`config.mk`:
```
export PLATFORM = asap7
export DESIGN_NAME = ife_block_scheduler
export DESIGN_NICKNAME = d
export VERILOG_FILES = /design/src/rtl/ife_block_scheduler.sv
export SDC_FILE = /design/constraint.sdc
export NUM_CORES = 1
export LEC_CHECK = 0
export ABC_AREA = 1
export BUFFER_PORTS_ARGS = -buffer_cell BUFx4_ASAP7_75t_R
export CAP_MARGIN = 10
export CELL_PAD_IN_SITES_DETAIL_PLACEMENT = 1
export CELL_PAD_IN_SITES_GLOBAL_PLACEMENT = 2
export CORE_ASPECT_RATIO = 1.5
export CORE_MARGIN = 1.2
export CORE_UTILIZATION = 30
export CORNER = BC
export DETAILED_ROUTE_END_ITERATION = 16
export GPL_TIMING_DRIVEN = 0
export PLACE_DENSITY_LB_ADDON = 0.3
export SYNTH_ARGS = -nofsm -noshare
export SYNTH_HDL_FRONTEND = slang
export SYNTH_SLANG_ARGS = --single-unit
```
`constraint.sdc`:
```
# times in ps, capacitances in fF
create_clock -name clk -period 470 [get_ports clk]
set_clock_uncertainty 10 [all_clocks]
set_input_delay 47 -clock clk [delete_from_list [all_inputs] [get_ports clk]]
set_output_delay 47 -clock clk [all_outputs]
set_load 10 [all_outputs]
```
`src/rtl/ife_block_scheduler.sv`:
```
`default_nettype none
// ============================================================================
// Module      : ife_block_scheduler
// Description : Gathers fetched instructions into blocks. Each block goes out
//               in one parallel beat if the dependence checker marks it safe,
//               and one instruction per beat if it does not.
// Revision    : 1.0 - initial release
// ============================================================================
module ife_block_scheduler #(
    parameter int INSTR_WIDTH   = 32,
    parameter int BLOCK_SIZE    = 4,
    parameter int FLUSH_TIMEOUT = 8
) (
    input  logic                              clk,
    input  logic                              rst_n,
    input  logic                              in_valid,
    input  logic [INSTR_WIDTH-1:0]            in_instr,
    output logic                              in_ready,
    input  logic                              flush,
    output logic [BLOCK_SIZE*INSTR_WIDTH-1:0] chk_instrs,
    output logic [BLOCK_SIZE-1:0]             chk_valid,
    input  logic                              chk_is_safe,
    output logic                              out_valid,
    input  logic                              out_ready,
    output logic [BLOCK_SIZE*INSTR_WIDTH-1:0] out_instrs,
    output logic [BLOCK_SIZE-1:0]             out_lanes_valid,
    output logic                              out_parallel,
    output logic                              busy
);

    localparam int CW = $clog2(BLOCK_SIZE + 1);
    localparam int PW = $clog2(BLOCK_SIZE);
    localparam int IW = $clog2(FLUSH_TIMEOUT + 1);

    localparam logic [CW-1:0]         C_CNT_LAST  = CW'(BLOCK_SIZE - 1);
    localparam logic [IW-1:0]         C_IDLE_LAST = IW'(FLUSH_TIMEOUT - 1);
    localparam logic [IW-1:0]         C_IDLE_MAX  = IW'(FLUSH_TIMEOUT);
    localparam logic [BLOCK_SIZE-1:0] C_LANE0     = BLOCK_SIZE'(1);

    typedef enum logic [1:0] {
        S_FILL  = 2'd0,
        S_CHECK = 2'd1,
        S_PAR   = 2'd2,
        S_SER   = 2'd3
    } state_t;

    state_t                                  r_state;
    logic [BLOCK_SIZE-1:0][INSTR_WIDTH-1:0]  r_buf;
    logic [BLOCK_SIZE-1:0]                   r_mask;
    logic [CW-1:0]                           r_cnt;
    logic [IW-1:0]                           r_idle;
    logic [PW-1:0]                           r_ptr;
    logic                                    r_mode;
    logic                                    r_out_valid;
    logic [BLOCK_SIZE-1:0][INSTR_WIDTH-1:0]  r_out_instrs;
    logic [BLOCK_SIZE-1:0]                   r_out_lanes;

    logic                   w_accept;
    logic                   w_close;
    logic                   w_ser_last;
    logic                   w_done;
    logic [PW-1:0]          w_ptr_next;
    logic [INSTR_WIDTH-1:0] w_next_instr;

    assign w_accept = (r_state == S_FILL) && in_valid;

    // Block closes when full, on flush with something to send, or after the
    // idle window expires with a partial block sitting in the buffer.
    assign w_close = (w_accept && (r_cnt == C_CNT_LAST))
                  || (flush && ((r_cnt != '0) || w_accept))
                  || (!w_accept && (r_cnt != '0) && (r_idle == C_IDLE_LAST));

    assign w_ptr_next = r_ptr + PW'(1);
    assign w_ser_last = ((CW'(r_ptr) + CW'(1)) == r_cnt);
    assign w_done     = out_ready && ((r_state == S_PAR) || ((r_state == S_SER) && w_ser_last));

    always_comb begin
        w_next_instr = '0;
        for (int i = 0; i < BLOCK_SIZE; i++) begin
            if (w_ptr_next == PW'(i)) begin
                w_next_instr = r_buf[i];
            end
        end
    end

    always_ff @(posedge clk or negedge rst_n) begin
        if (!rst_n) begin
            r_state      <= S_FILL;
            r_buf        <= '0;
            r_mask       <= '0;
            r_cnt        <= '0;
            r_idle       <= '0;
            r_ptr        <= '0;
            r_mode       <= 1'b0;
            r_out_valid  <= 1'b0;
            r_out_instrs <= '0;
            r_out_lanes  <= '0;
        end else begin
            case (r_state)
                S_FILL: begin
                    if (w_accept) begin
                        for (int i = 0; i < BLOCK_SIZE; i++) begin
                            if (r_cnt == CW'(i)) begin
                                r_buf[i]  <= in_instr;
                                r_mask[i] <= 1'b1;
                            end
                        end
                        r_cnt  <= r_cnt + CW'(1);
                        r_idle <= '0;
                    end else if ((r_cnt != '0) && (r_idle != C_IDLE_MAX)) begin
                        r_idle <= r_idle + IW'(1);
                    end
                    if (w_close) begin
                        r_state <= S_CHECK;
                    end
                end

                S_CHECK: begin
                    r_mode      <= chk_is_safe;
                    r_ptr       <= '0;
                    r_out_valid <= 1'b1;
                    if (chk_is_safe) begin
                        r_out_instrs <= r_buf;
                        r_out_lanes  <= r_mask;
                        r_state      <= S_PAR;
                    end else begin
                        r_out_instrs    <= '0;
                        r_out_instrs[0] <= r_buf[0];
                        r_out_lanes     <= C_LANE0;
                        r_state         <= S_SER;
                    end
                end

                S_PAR, S_SER: begin
                    if (w_done) begin
                        r_state      <= S_FILL;
                        r_buf        <= '0;
                        r_mask       <= '0;
                        r_cnt        <= '0;
                        r_idle       <= '0;
                        r_ptr        <= '0;
                        r_mode       <= 1'b0;
                        r_out_valid  <= 1'b0;
                        r_out_instrs <= '0;
                        r_out_lanes  <= '0;
                    end else if ((r_state == S_SER) && out_ready) begin
                        // Lane 0 walks through the buffered slots in order.
                        r_ptr           <= w_ptr_next;
                        r_out_instrs[0] <= w_next_instr;
                    end
                end

                default: begin
                    r_state <= S_FILL;
                end
            endcase
        end
    end

    assign in_ready        = rst_n && (r_state == S_FILL);
    assign chk_instrs      = r_buf;
    assign chk_valid       = r_mask;
    assign out_valid       = r_out_valid;
    assign out_instrs      = r_out_instrs;
    assign out_lanes_valid = r_out_lanes;
    assign out_parallel    = r_mode;
    assign busy            = (r_state != S_FILL) || (r_cnt != '0);

endmodule
`default_nettype wire

```
==> results.md, run 1 <==
* Die area at 917 um2
* Fin crit period at ~350 ps
* Post-synth top area cell: DFFASRHQNx1
* Final Setup Violations at 0
* Hold Slack at around 4.6 ps
* Num rows at approximately 130
* Seq/Total Area, Yosys at a little under half
* IO buf count at 305
* Endpoints failing hold at 0
* Sink Count at 277
* CTS tree: built
* WHS Path Cells at 4
* Async set-reset flop share out of synthesis at 100%
* Pwr/cell area at ~24000 nW/um2
* Ys flop type: DFFASRHQNx1
* Top-Level Pins at 306
* Placed Instances at between 2000 and 2500
* Initial DRC Count at 242
* Drt wl/cell at 3.19 um
* Worst Min Path Start: chk_is_safe
* Part of the cycle the worst path needs at ~74%
* Hold Buf Count CTS at 6
* Destination of the worst hold path: out_lanes_valid[0]
* Gpl congestion at about 0.57
* Root Buffer: BUFx8
* Later-pin clock latency in the skew report at slightly above 70 ps
* Fillers at between 4000 and 5000
* Layout area overhead at 25.2%
* Kind of critical path: in -> out
* Fmax at a little under 3 GHz
* Critical path startpoint category: input port
* Top-count cell post-synth: INVx1
* Worst setup EP type: output port
* Vias in the first global route at roughly 16000
* Vias at 17600
* Reg2reg setup slack at roughly 180 ps
* Post-Layout Cell Count at approximately 2500
* Vias/cell at ~7
* Critical-path maximum fanout at 75
* CTS H-tree lvls at 1
* Total grt overflow at 0
* Syn Inst Count at about 1700
* Cell Area, Synth at approximately 230 um2
* Die X at between 20 and 30 um
* Initial Util at a little under a third
* Final core utilization at a little under two fifths
* Nets@finish at ~2300
* CTS Buf Count at 16
* Max incr delay on CP at about 38 ps
* ANT nets after route at 0
* Post-synthesis register bit count at ~280
* Synthesis warning total at 1
* Slew Viols, Final at 0
* # diodes at 0
* Least-Margin Pin Slew at around 220 ps
* Max Cap Viol at 0
* Top delay family on crit path: buffers and inverters
* Largest net degree at the start of global routing at a little over 80
* Clock Path Buffers at 3
* Total GRT Usage at between 10% and 20%
* Relative slew slack at a little under a third
* Final WL at between 8000 and 9000 um
* Reg2reg path depth at 8
* Slowest CP cell: BUFx16f
* Area contributors post-synth: DFFASRHQNx1 (45%), OAI21x1 (13%), NAND2x1 (10%)
* Core ar. at between 700 and 800 um2
* FF-to-FF End: out_instrs[87]
* Die height at roughly 36 um
* RSZ-0062 raised after global routing: no
* Yosys top cell area share at a little under half
* CTS resizes at 0
* Fin Setup TNS at 0 ps
* Max VDD drop at 4.91 mV
* Hold Path Class: in -> reg
* Top post-synthesis cells by count: INVx1 (294), DFFASRHQNx1 (277), NAND2x1 (270), OAI21x1 (257), NAND3x1 (130)
* Pleak at between 100 and 150 nW
* # DRC at 0
* Reg2Reg Launch Point: r_state[0]
* Syn Area/Cell at about 0.14 um2
* WP data required at 413 ps
* Status: finished, final reports clean
* First-pass GRT wire length at 11300 um
* Crit-path cells: BUFx2, BUFx2, BUFx6f, BUFx16f, BUFx16f, AND3x1, BUFx4
* Synth cell types at 29
* DR pass1 iterations at 4
* Post-DP HPWL at slightly above 6000 um
* Arrival time worst endpoint at approximately 290 ps
* Worst path bufs/invs at 6
* Fraction of layout instances using a drive strength above 1 at roughly 26%
* Post-CTS setup repair buffer count at 0
* Clock transition at path regs at between 10 and 15 ps
==> placed cells by master, fill, tap and decap left out, types with 2 or more instances in the layout <==
| cell type | n |
|---|---|
| OA21x2 | 33 |
| OR4x1 | 22 |
| NAND3x1 | 130 |
| BUFx16f | 17 |
| BUFx8 | 5 |
| BUFx4 | 304 |
| BUFx2 | 84 |
| BUFx6f | 7 |
| BUFx12 | 3 |
| AOI22x1 | 16 |
| AND3x1 | 54 |
| BUFx4f | 3 |
| XOR2x2 | 3 |
| DFFASRHQNx1 | 277 |
| INVx1 | 294 |
| AO21x1 | 28 |
| OAI21x1 | 257 |
| INVx3 | 3 |
| OAI22x1 | 2 |
| AND2x2 | 86 |
| NAND2x1 | 270 |
| NOR2x1 | 14 |
| BUFx3 | 28 |
| TIEHIx1 | 277 |
| AOI21x1 | 43 |
==> area by class of cell <==
| class | count | area, um2 | share of cell area, % |
|---|---|---|---|
| well taps | 250 | 7.29 | 2.51 |
| plain buffers | 114 | 9.48 | 3.26 |
| repair buffers | 314 | 32.6 | 11.2 |
| tie cells | 277 | 12.1 | 4.16 |
| flip-flops and latches | 277 | 105 | 36.1 |
| clock buffers | 24 | 6.21 | 2.13 |
| multi-input cells | 964 | 105 | 36.1 |
| clock inverters | 4 | 0.335 | 0.115 |
| inverters | 296 | 13.0 | 4.46 |
==> tightest hold or removal path: stages <==
cell     delay (ps)
BUFx2            10
BUFx4            18
AO21x1           14
OAI21x1           5
==> sequential cells by signal (all words and copies together), names as in the netlist <==
signal / count
chk_instrs: 128
out_instrs: 128
chk_valid: 4
out_lanes_valid: 4
r_idle: 4
r_cnt: 3
r_ptr: 2
r_state: 2
out_parallel: 1
out_valid: 1
==> kinds of logic (layout without fill, tap and decap cells) <==
logic type,Yosys count,after routing,share of synthesized area [%]
buffers and inverters,410,752,9.66
other,1,277,0.0188
DFF,277,277,45.2
AOI/OAI and AO/OA,380,380,18.8
xor gates and xnor gates,5,5,0.351
and+or+nand+nor,579,579,26.0
==> power breakdown <==
part	internal, mW	switching [mW]
clock	0.373	0.337
combinational	1.44	3.41
sequential	1.28	0.223
total	3.09	3.97
==> per-layer routing <==
| layer | part of all wire (%) | wire length [um] | up-vias | track usage (%) |
|---|---|---|---|---|
| M7 | 0 | 0 | - | 0 |
| M6 | 0 | 0 | 0 | 0 |
| M5 | 2.8 | 224 | 0 | 1.93 |
| M4 | 7.1 | 570 | 188 | 2.63 |
| M3 | 52 | 4210 | 851 | 23.0 |
| M2 | 38 | 3040 | 10500 | 22.0 |
| M1 | - | - | 6123 | - |
==> worst max-delay path by stage <==
stage | from | to | slack, ps | cells after the start
finish | rst_n | in_ready | 124 | 7
global route | rst_n | in_ready | 105 | 7
CTS | r_state[1] | in_ready | 163 | 4
detailed placement | r_state[1] | chk_valid[0] | 190 | 7
global placement | rst_n | in_ready | 92 | 3
floorplan | r_ptr[1] | chk_instrs[35] | 241 | 9
==> stage by stage <==
step                      cell area [um2]  worst slack (ps)  total power, mW
after CTS                             291               163             7.11
after detailed placement              284               190             6.40
final                                 291               124             7.06
after floorplan                       245               241             5.17
after global routing                  291               105             7.28
after global placement                283              92.2             6.36
Note: power is estimated with default switching activity, not from simulation.
==> inputs of run 2 (changes only) <==
--- a/config.mk
+++ b/config.mk
@@ -5,7 +5,7 @@
 export SDC_FILE = /design/constraint.sdc
 export NUM_CORES = 1
 export LEC_CHECK = 0
-export ABC_AREA = 1
+export ABC_AREA = 0
 export BUFFER_PORTS_ARGS = -buffer_cell BUFx4_ASAP7_75t_R
 export CAP_MARGIN = 10
 export CELL_PAD_IN_SITES_DETAIL_PLACEMENT = 1
==> constraint.sdc (replaced) <==
# times in ps, capacitances in fF
create_clock -name clk -period 290 [get_ports clk]
set_clock_uncertainty 10 [all_clocks]
set_input_delay 29 -clock clk [delete_from_list [all_inputs] [get_ports clk]]
set_output_delay 29 -clock clk [all_outputs]
set_load 10 [all_outputs]
==> results.md, run 2 <==
* Status: finished, final reports clean
* Largest net degree at the start of global routing at 83
* Sink Count at ~280
* Worst path bufs/invs at 3
* Area of the multi-input gates at 61.0 um2
* Ys flop type: DFFASRHQNx1
* Initial DRC Count at approximately 360
* Max Cap Viol at 0
* CTS H-tree lvls at 1
* Cell Area, Synth at ~190 um2
* Total grt overflow at 0
* Wl on M2 at between 2000 and 2500 um
* Die area at between 700 and 800 um2
* XOR/XNOR share of the synthesized area at 0%
* Worst setup EP type: register
* Top-count cell post-synth: DFFASRHQNx1
* Core ar. at 616 um2
* Fin crit period at roughly 280 ps
* Fraction of layout instances using a drive strength above 1 at 33.6%
* Final Setup Violations at 0
* Max incr delay on CP at about 58 ps
* Nets@finish at between 1500 and 2000
* Clock Path Buffers at 3
* Layout area overhead at 35.2%
* Critical Path Most Common Cell: BUFx2
* Post-CTS setup repair buffer count at 0
* Adder and majority gate portion of the synthesized area at 0%
* Die height at ~33 um
* Sequential Area at 105 um2
* Root Buffer: BUFx8
* Post-synthesis register bit count at roughly 280
* Top delay family on crit path: compound AO/OA/AOI/OAI gates
* Pwr/cell area at 39000 nW/um2
* CTS Buf Count at 15
* Fin Setup TNS at 0 ps
* Later-pin clock latency in the skew report at ~64 ps
* Hold Path Class: in -> reg
* Kind of critical path: reg -> reg
* Drt wl/cell at approximately 3.2 um
* Pwr Total at roughly 9.9 mW
* Syn Area/Cell at roughly 0.16 um2
* Synthesis warning total at 1
* Relative slew slack at between 30 and 40%
* Fmax at between 3 and 4 GHz
* WP data required at 339 ps
* M3 wire length at between 3000 and 4000 um
* Fillers at roughly 3800
* IO buf count at 305
* Crit-path cells: INVx1, OR4x1, AO31x2, AOI21x1, OAI21x1, BUFx2, AO32x1, BUFx2
* Num rows at ~110
* Top-Level Pins at 306
* CTS tree: built
* Async set-reset flop share out of synthesis at 100%
* Initial Util at ~30%
* Top post-synthesis cells by count: DFFASRHQNx1 (277), INVx1 (275), AO32x1 (134), OAI22x1 (99), BUFx2 (86)
* Total GRT Usage at about a tenth
* Post-synth top area cell: DFFASRHQNx1
* Placed Area at 238 um2
* Commonest non-fill, non-tap cell in the layout: BUFx4
* Final core utilization at slightly above 40%
* Post-synthesis compound-gate area fraction at a little over a quarter
* Synth cell types at 34
* Gpl congestion at between 0.5 and 0.6
* Least-Margin Pin Slew at roughly 210 ps
* Endpoints failing hold at 0
* First-pass GRT wire length at around 9700 um
* Vias/cell at ~7.3
* # diodes at 0
* Final instance area at between 200 and 300 um2
* Slew Viols, Final at 0
* DR pass1 iterations at 4
* Area contributors post-synth: DFFASRHQNx1 (56%), AO32x1 (8.3%), OAI22x1 (7.7%)
* Critical-path maximum fanout at 10
* Largest family of logic cells by synthesized area: compound AO/OA/AOI/OAI gates
* Max VDD drop at between 7 and 8 mV
* Vias at between 15000 and 20000
* Syn Inst Count at 1192
* Arrival time worst endpoint at 324 ps
* ANT nets after route at 0
* Post-DP HPWL at between 5000 and 6000 um
* Vias in the first global route at about 15000
* Seq/Total Area, Yosys at 56.0%
* Commonest cells after routing, fill and taps aside: BUFx4 (304), DFFASRHQNx1 (277), TIEHIx1 (277)
* RSZ-0062 raised after global routing: no
* Simple-gate portion of the synthesized area at 5.11%
* Final WL at around 7000 um
* Die X at 22.8 um
* Yosys top cell area share at around 56%
* M4 routed WL at around 550 um
* Slowest CP cell: DFFASRHQNx1
* Pleak at 111 nW
* Part of the cycle the worst path needs at between 90 and 100%
* # DRC at 0
* Critical path startpoint category: register
* Clock transition at path regs at ~16 ps
-- run 2: cell types whose count changed after synthesis, sizes merged, moves of 49 or more --
cell   previous run  this run
AND2             86         5
AND3             54         5
AO21             28        82
AO32              0       134
NAND2           270        37
NAND3           130         1
OAI21           257        10
OAI22             2        99
-- run 2: logic make-up (layout without fill, tap and decap cells) --
logic type      Yosys count  in the layout
buf+inv                 379            846
compound gates          430            430
flops                   277            277
other cells               1            277
simple gates            105            105
-- run 2: worst paths after layout --
kind	depth (start not counted)	end	slack (ps)	startpoint
worst min register to register	1	out_instrs[34]	25	chk_instrs[34]
max in group asynchronous	7	chk_instrs[104]	143	rst_n
worst max-delay path	8	chk_instrs[55]	14	r_cnt[1]
worst max register to register	8	chk_instrs[55]	14	r_cnt[1]
min in group asynchronous	6	out_instrs[88]	9	rst_n
worst min-delay path	6	out_lanes_valid[0]	4	chk_is_safe
-- run 2: tightest hold or removal path, stage by stage --
cell and delay [ps]:
BUFx2 10, BUFx4 16, BUFx2 12, INVx1 9, OAI21x1 10, OAI21x1 5
-- run 2: through the flow --
stage,hold WS (ps),instances,setup slack [ps]
2_1_floorplan,2.10,1468,64.8
3_3_place_gp,27.7,1997,-60.1
3_5_place_dp,21.1,2000,29.1
4_1_cts,0.0614,2156,16.9
5_1_grt,0.840,2159,8.30
6_report,3.86,2159,14.2
-- run 2: layer usage --
layer	GRT usage [%]	vias to the layer above	part of all wire, %
M1	-	5330	-
M2	22.5	9319	36
M3	24.3	1018	54
M4	2.58	179	7.9
M5	1.78	0	2.6
M6	0	0	0
M7	0	-	0
-- run 2: final cells by class --
type,count,share of cell area [%]
inverters,278,4.82
flip-flops and latches,277,41.4
clock buffers,20,1.99
repair buffers,443,16.6
multi-input cells,535,24.0
clock inverters,4,0.138
well taps,224,2.57
tie cells,277,4.77
plain buffers,101,3.71
-- run 2: power breakdown --
group / switching, mW / leakage (nW) / internal (mW)
registers: 0.457 / 30.0 / 2.10
clock network: 0.511 / 5.22 / 0.494
logic: 4.10 / 76.1 / 2.25
-- run 2: what timing repair did --
action / CTS / global route
resized for setup: 0 / 0
endpoints found under the setup margin: 0 / 1
hold buffers: 132 / 2
hold endpoints to repair: 222 / 3
==> inputs of run 3 (changes only) <==
--- a/config.mk
+++ b/config.mk
@@ -15,7 +15,6 @@
 export CORE_UTILIZATION = 30
 export CORNER = BC
 export DETAILED_ROUTE_END_ITERATION = 16
-export GPL_TIMING_DRIVEN = 0
 export PLACE_DENSITY_LB_ADDON = 0.3
 export SYNTH_ARGS = -nofsm -noshare
 export SYNTH_HDL_FRONTEND = slang
==> constraint.sdc (replaced) <==
# times in ps, capacitances in fF
create_clock -name clk -period 290 [get_ports clk]
set_clock_uncertainty 10 [all_clocks]
set_input_delay 58 -clock clk [delete_from_list [all_inputs] [get_ports clk]]
set_output_delay 58 -clock clk [all_outputs]
set_load 10 [all_outputs]
==> results.md, run 3 (synthesized netlist as in run 2, its figures left out) <==
* Status: finished, final reports clean
* Final instance area at 240 um2
* Fraction of layout instances using a drive strength above 1 at 27.1%
* Post-CTS setup repair buffer count at 0
* Relative slew slack at a little over a fifth
* ANT nets after route at 0
* # DRC at 0
* First-pass GRT wire length at a little under 9000 um
* Final WL at between 6000 and 7000 um
* Fmax at 3.55 GHz
* Reg2reg setup slack at between 8 and 9 ps
* Clock Path Buffers at 3
* Commonest cells after routing, fill and taps aside: BUFx4 (304), DFFASRHQNx1 (277), TIEHIx1 (277)
* Hold Path Class: in -> async
* Core ar. at a little over 600 um2
* Commonest non-fill, non-tap cell in the layout: BUFx4
* Gpl congestion at ~0.56
* Initial DRC Count at 380
* Vias/cell at about 7.5
* Die height at 33.0 um
* CTS tree: built
* Area of the multi-input gates at 61.1 um2
* Later-pin clock latency in the skew report at ~65 ps
* Clock transition at path regs at roughly 16 ps
* Max VDD drop at roughly 7.4 mV
* Drt wl/cell at roughly 3.0 um
* Die X at between 20 and 25 um
* M4 routed WL at between 500 and 600 um
* Part of the cycle the worst path needs at 97.2%
* Endpoints failing hold at 0
* Largest net degree at the start of global routing at between 100 and 150
* WP data required at around 330 ps
* Wl on M2 at around 2200 um
* Layout area overhead at 27.8%
* Vias at around 15000
* M3 wire length at 3140 um
* Pleak at between 100 and 150 nW
* Worst setup EP type: register
* Max layer used: M5
* Final Setup Violations at 0
* Placed Instances at a little under 2000
* Arrival time worst endpoint at 322 ps
* Least-Margin Pin Slew at approximately 250 ps
* Post-Layout Cell Count at a little under 2000
* Critical path startpoint category: register
* Nets@finish at roughly 1800
* Slew Viols, Final at 0
* Max Cap Viol at 0
* Die area at between 700 and 800 um2
* Reg2reg path depth at 6
* Kind of critical path: reg -> reg
* Sink Count at approximately 280
* Top-Level Pins at 306
* Final worst setup slack at roughly 8.1 ps
* DR pass1 iterations at 4
* Post-DP HPWL at 4200 um
* RSZ-0062 raised after global routing: no
* Fin crit period at about 280 ps
* Placed Area at between 200 and 250 um2
* CTS H-tree lvls at 1
* Vias in the first global route at around 13000
* Initial Util at a little over 30%
* Reg2Reg Launch Point: r_ptr[0]
* Critical-path maximum fanout at between 70 and 80
* Sequential Area at roughly 110 um2
* Total GRT Usage at under 10%
* Worst Setup Slack post-DPL at 35.6 ps
* Fin Setup TNS at 0 ps
* Pwr/cell area at roughly 40000 nW/um2
* CTS Buf Count at 15
* # diodes at 0
* Total grt overflow at 0
* Num rows at 112
* IO buf count at 305
* FF-to-FF End: out_instrs[16]
* Root Buffer: BUFx8
* Fillers at 3589
[run 3: through the flow]
stage | hold WS (ps) | power [mW] | util (%)
3_3_place_gp | 27.7 | 8.53 | 37.8
2_1_floorplan | 26.9 | 7.03 | -
6_report | 3.23 | 9.52 | 39.0
5_1_grt | 0.0179 | 9.80 | 39.0
4_1_cts | 0.0973 | 9.56 | 38.8
3_5_place_dp | 28.4 | 8.56 | 37.8
[run 3: worst max-delay path, stage by stage, from the launching register on]
cell         delay, ps
DFFASRHQNx1         57
BUFx6f              30
NAND2x1             29
OA211x2             24
AO21x1              12
AO221x1             17
OA21x2              16
[run 3: power by group]
part | switching [mW] | internal, mW | total (mW)
Combinational | 3.91 | 2.01 | 5.92
Sequential | 0.487 | 2.10 | 2.59
Clock | 0.503 | 0.505 | 1.01
[run 3: worst max path at each step]
stage                endpoint        from  depth (start not counted)  slack, ps
2_1_floorplan  out_instrs[54]    r_cnt[1]                          8         65
3_3_place_gp   out_instrs[98]    r_cnt[2]                          7         40
3_5_place_dp   out_instrs[99]    r_cnt[1]                          7         36
4_1_cts                  busy  r_state[1]                          4          2
5_1_grt                  busy  r_state[1]                          4          2
6_report       out_instrs[16]    r_ptr[0]                          6          8
[run 3: timing repair]
item,4_1_cts,5_1_grt
endpoints found under the hold margin,19,13
setup endpoints to repair,0,1
gates resized for setup,0,1
hold buffers,7,9
[run 3: cell type report]
cell class	instances	area share, %
Multi-Input combinational cell	535	25.5
Sequential cell	277	43.8
Clock inverter	3	0.0912
Timing Repair Buffer	367	15.6
Inverter	278	5.10
Tie cell	277	5.05
Tap cell	224	2.72
Clock buffer	22	2.21
[run 3: layer usage]
layer	vias up	track usage [%]
M7	-	0
M6	0	0
M5	0	1.61
M3	882	20.5
M2	8813	20.3
M4	165	2.59
M1	4977	-
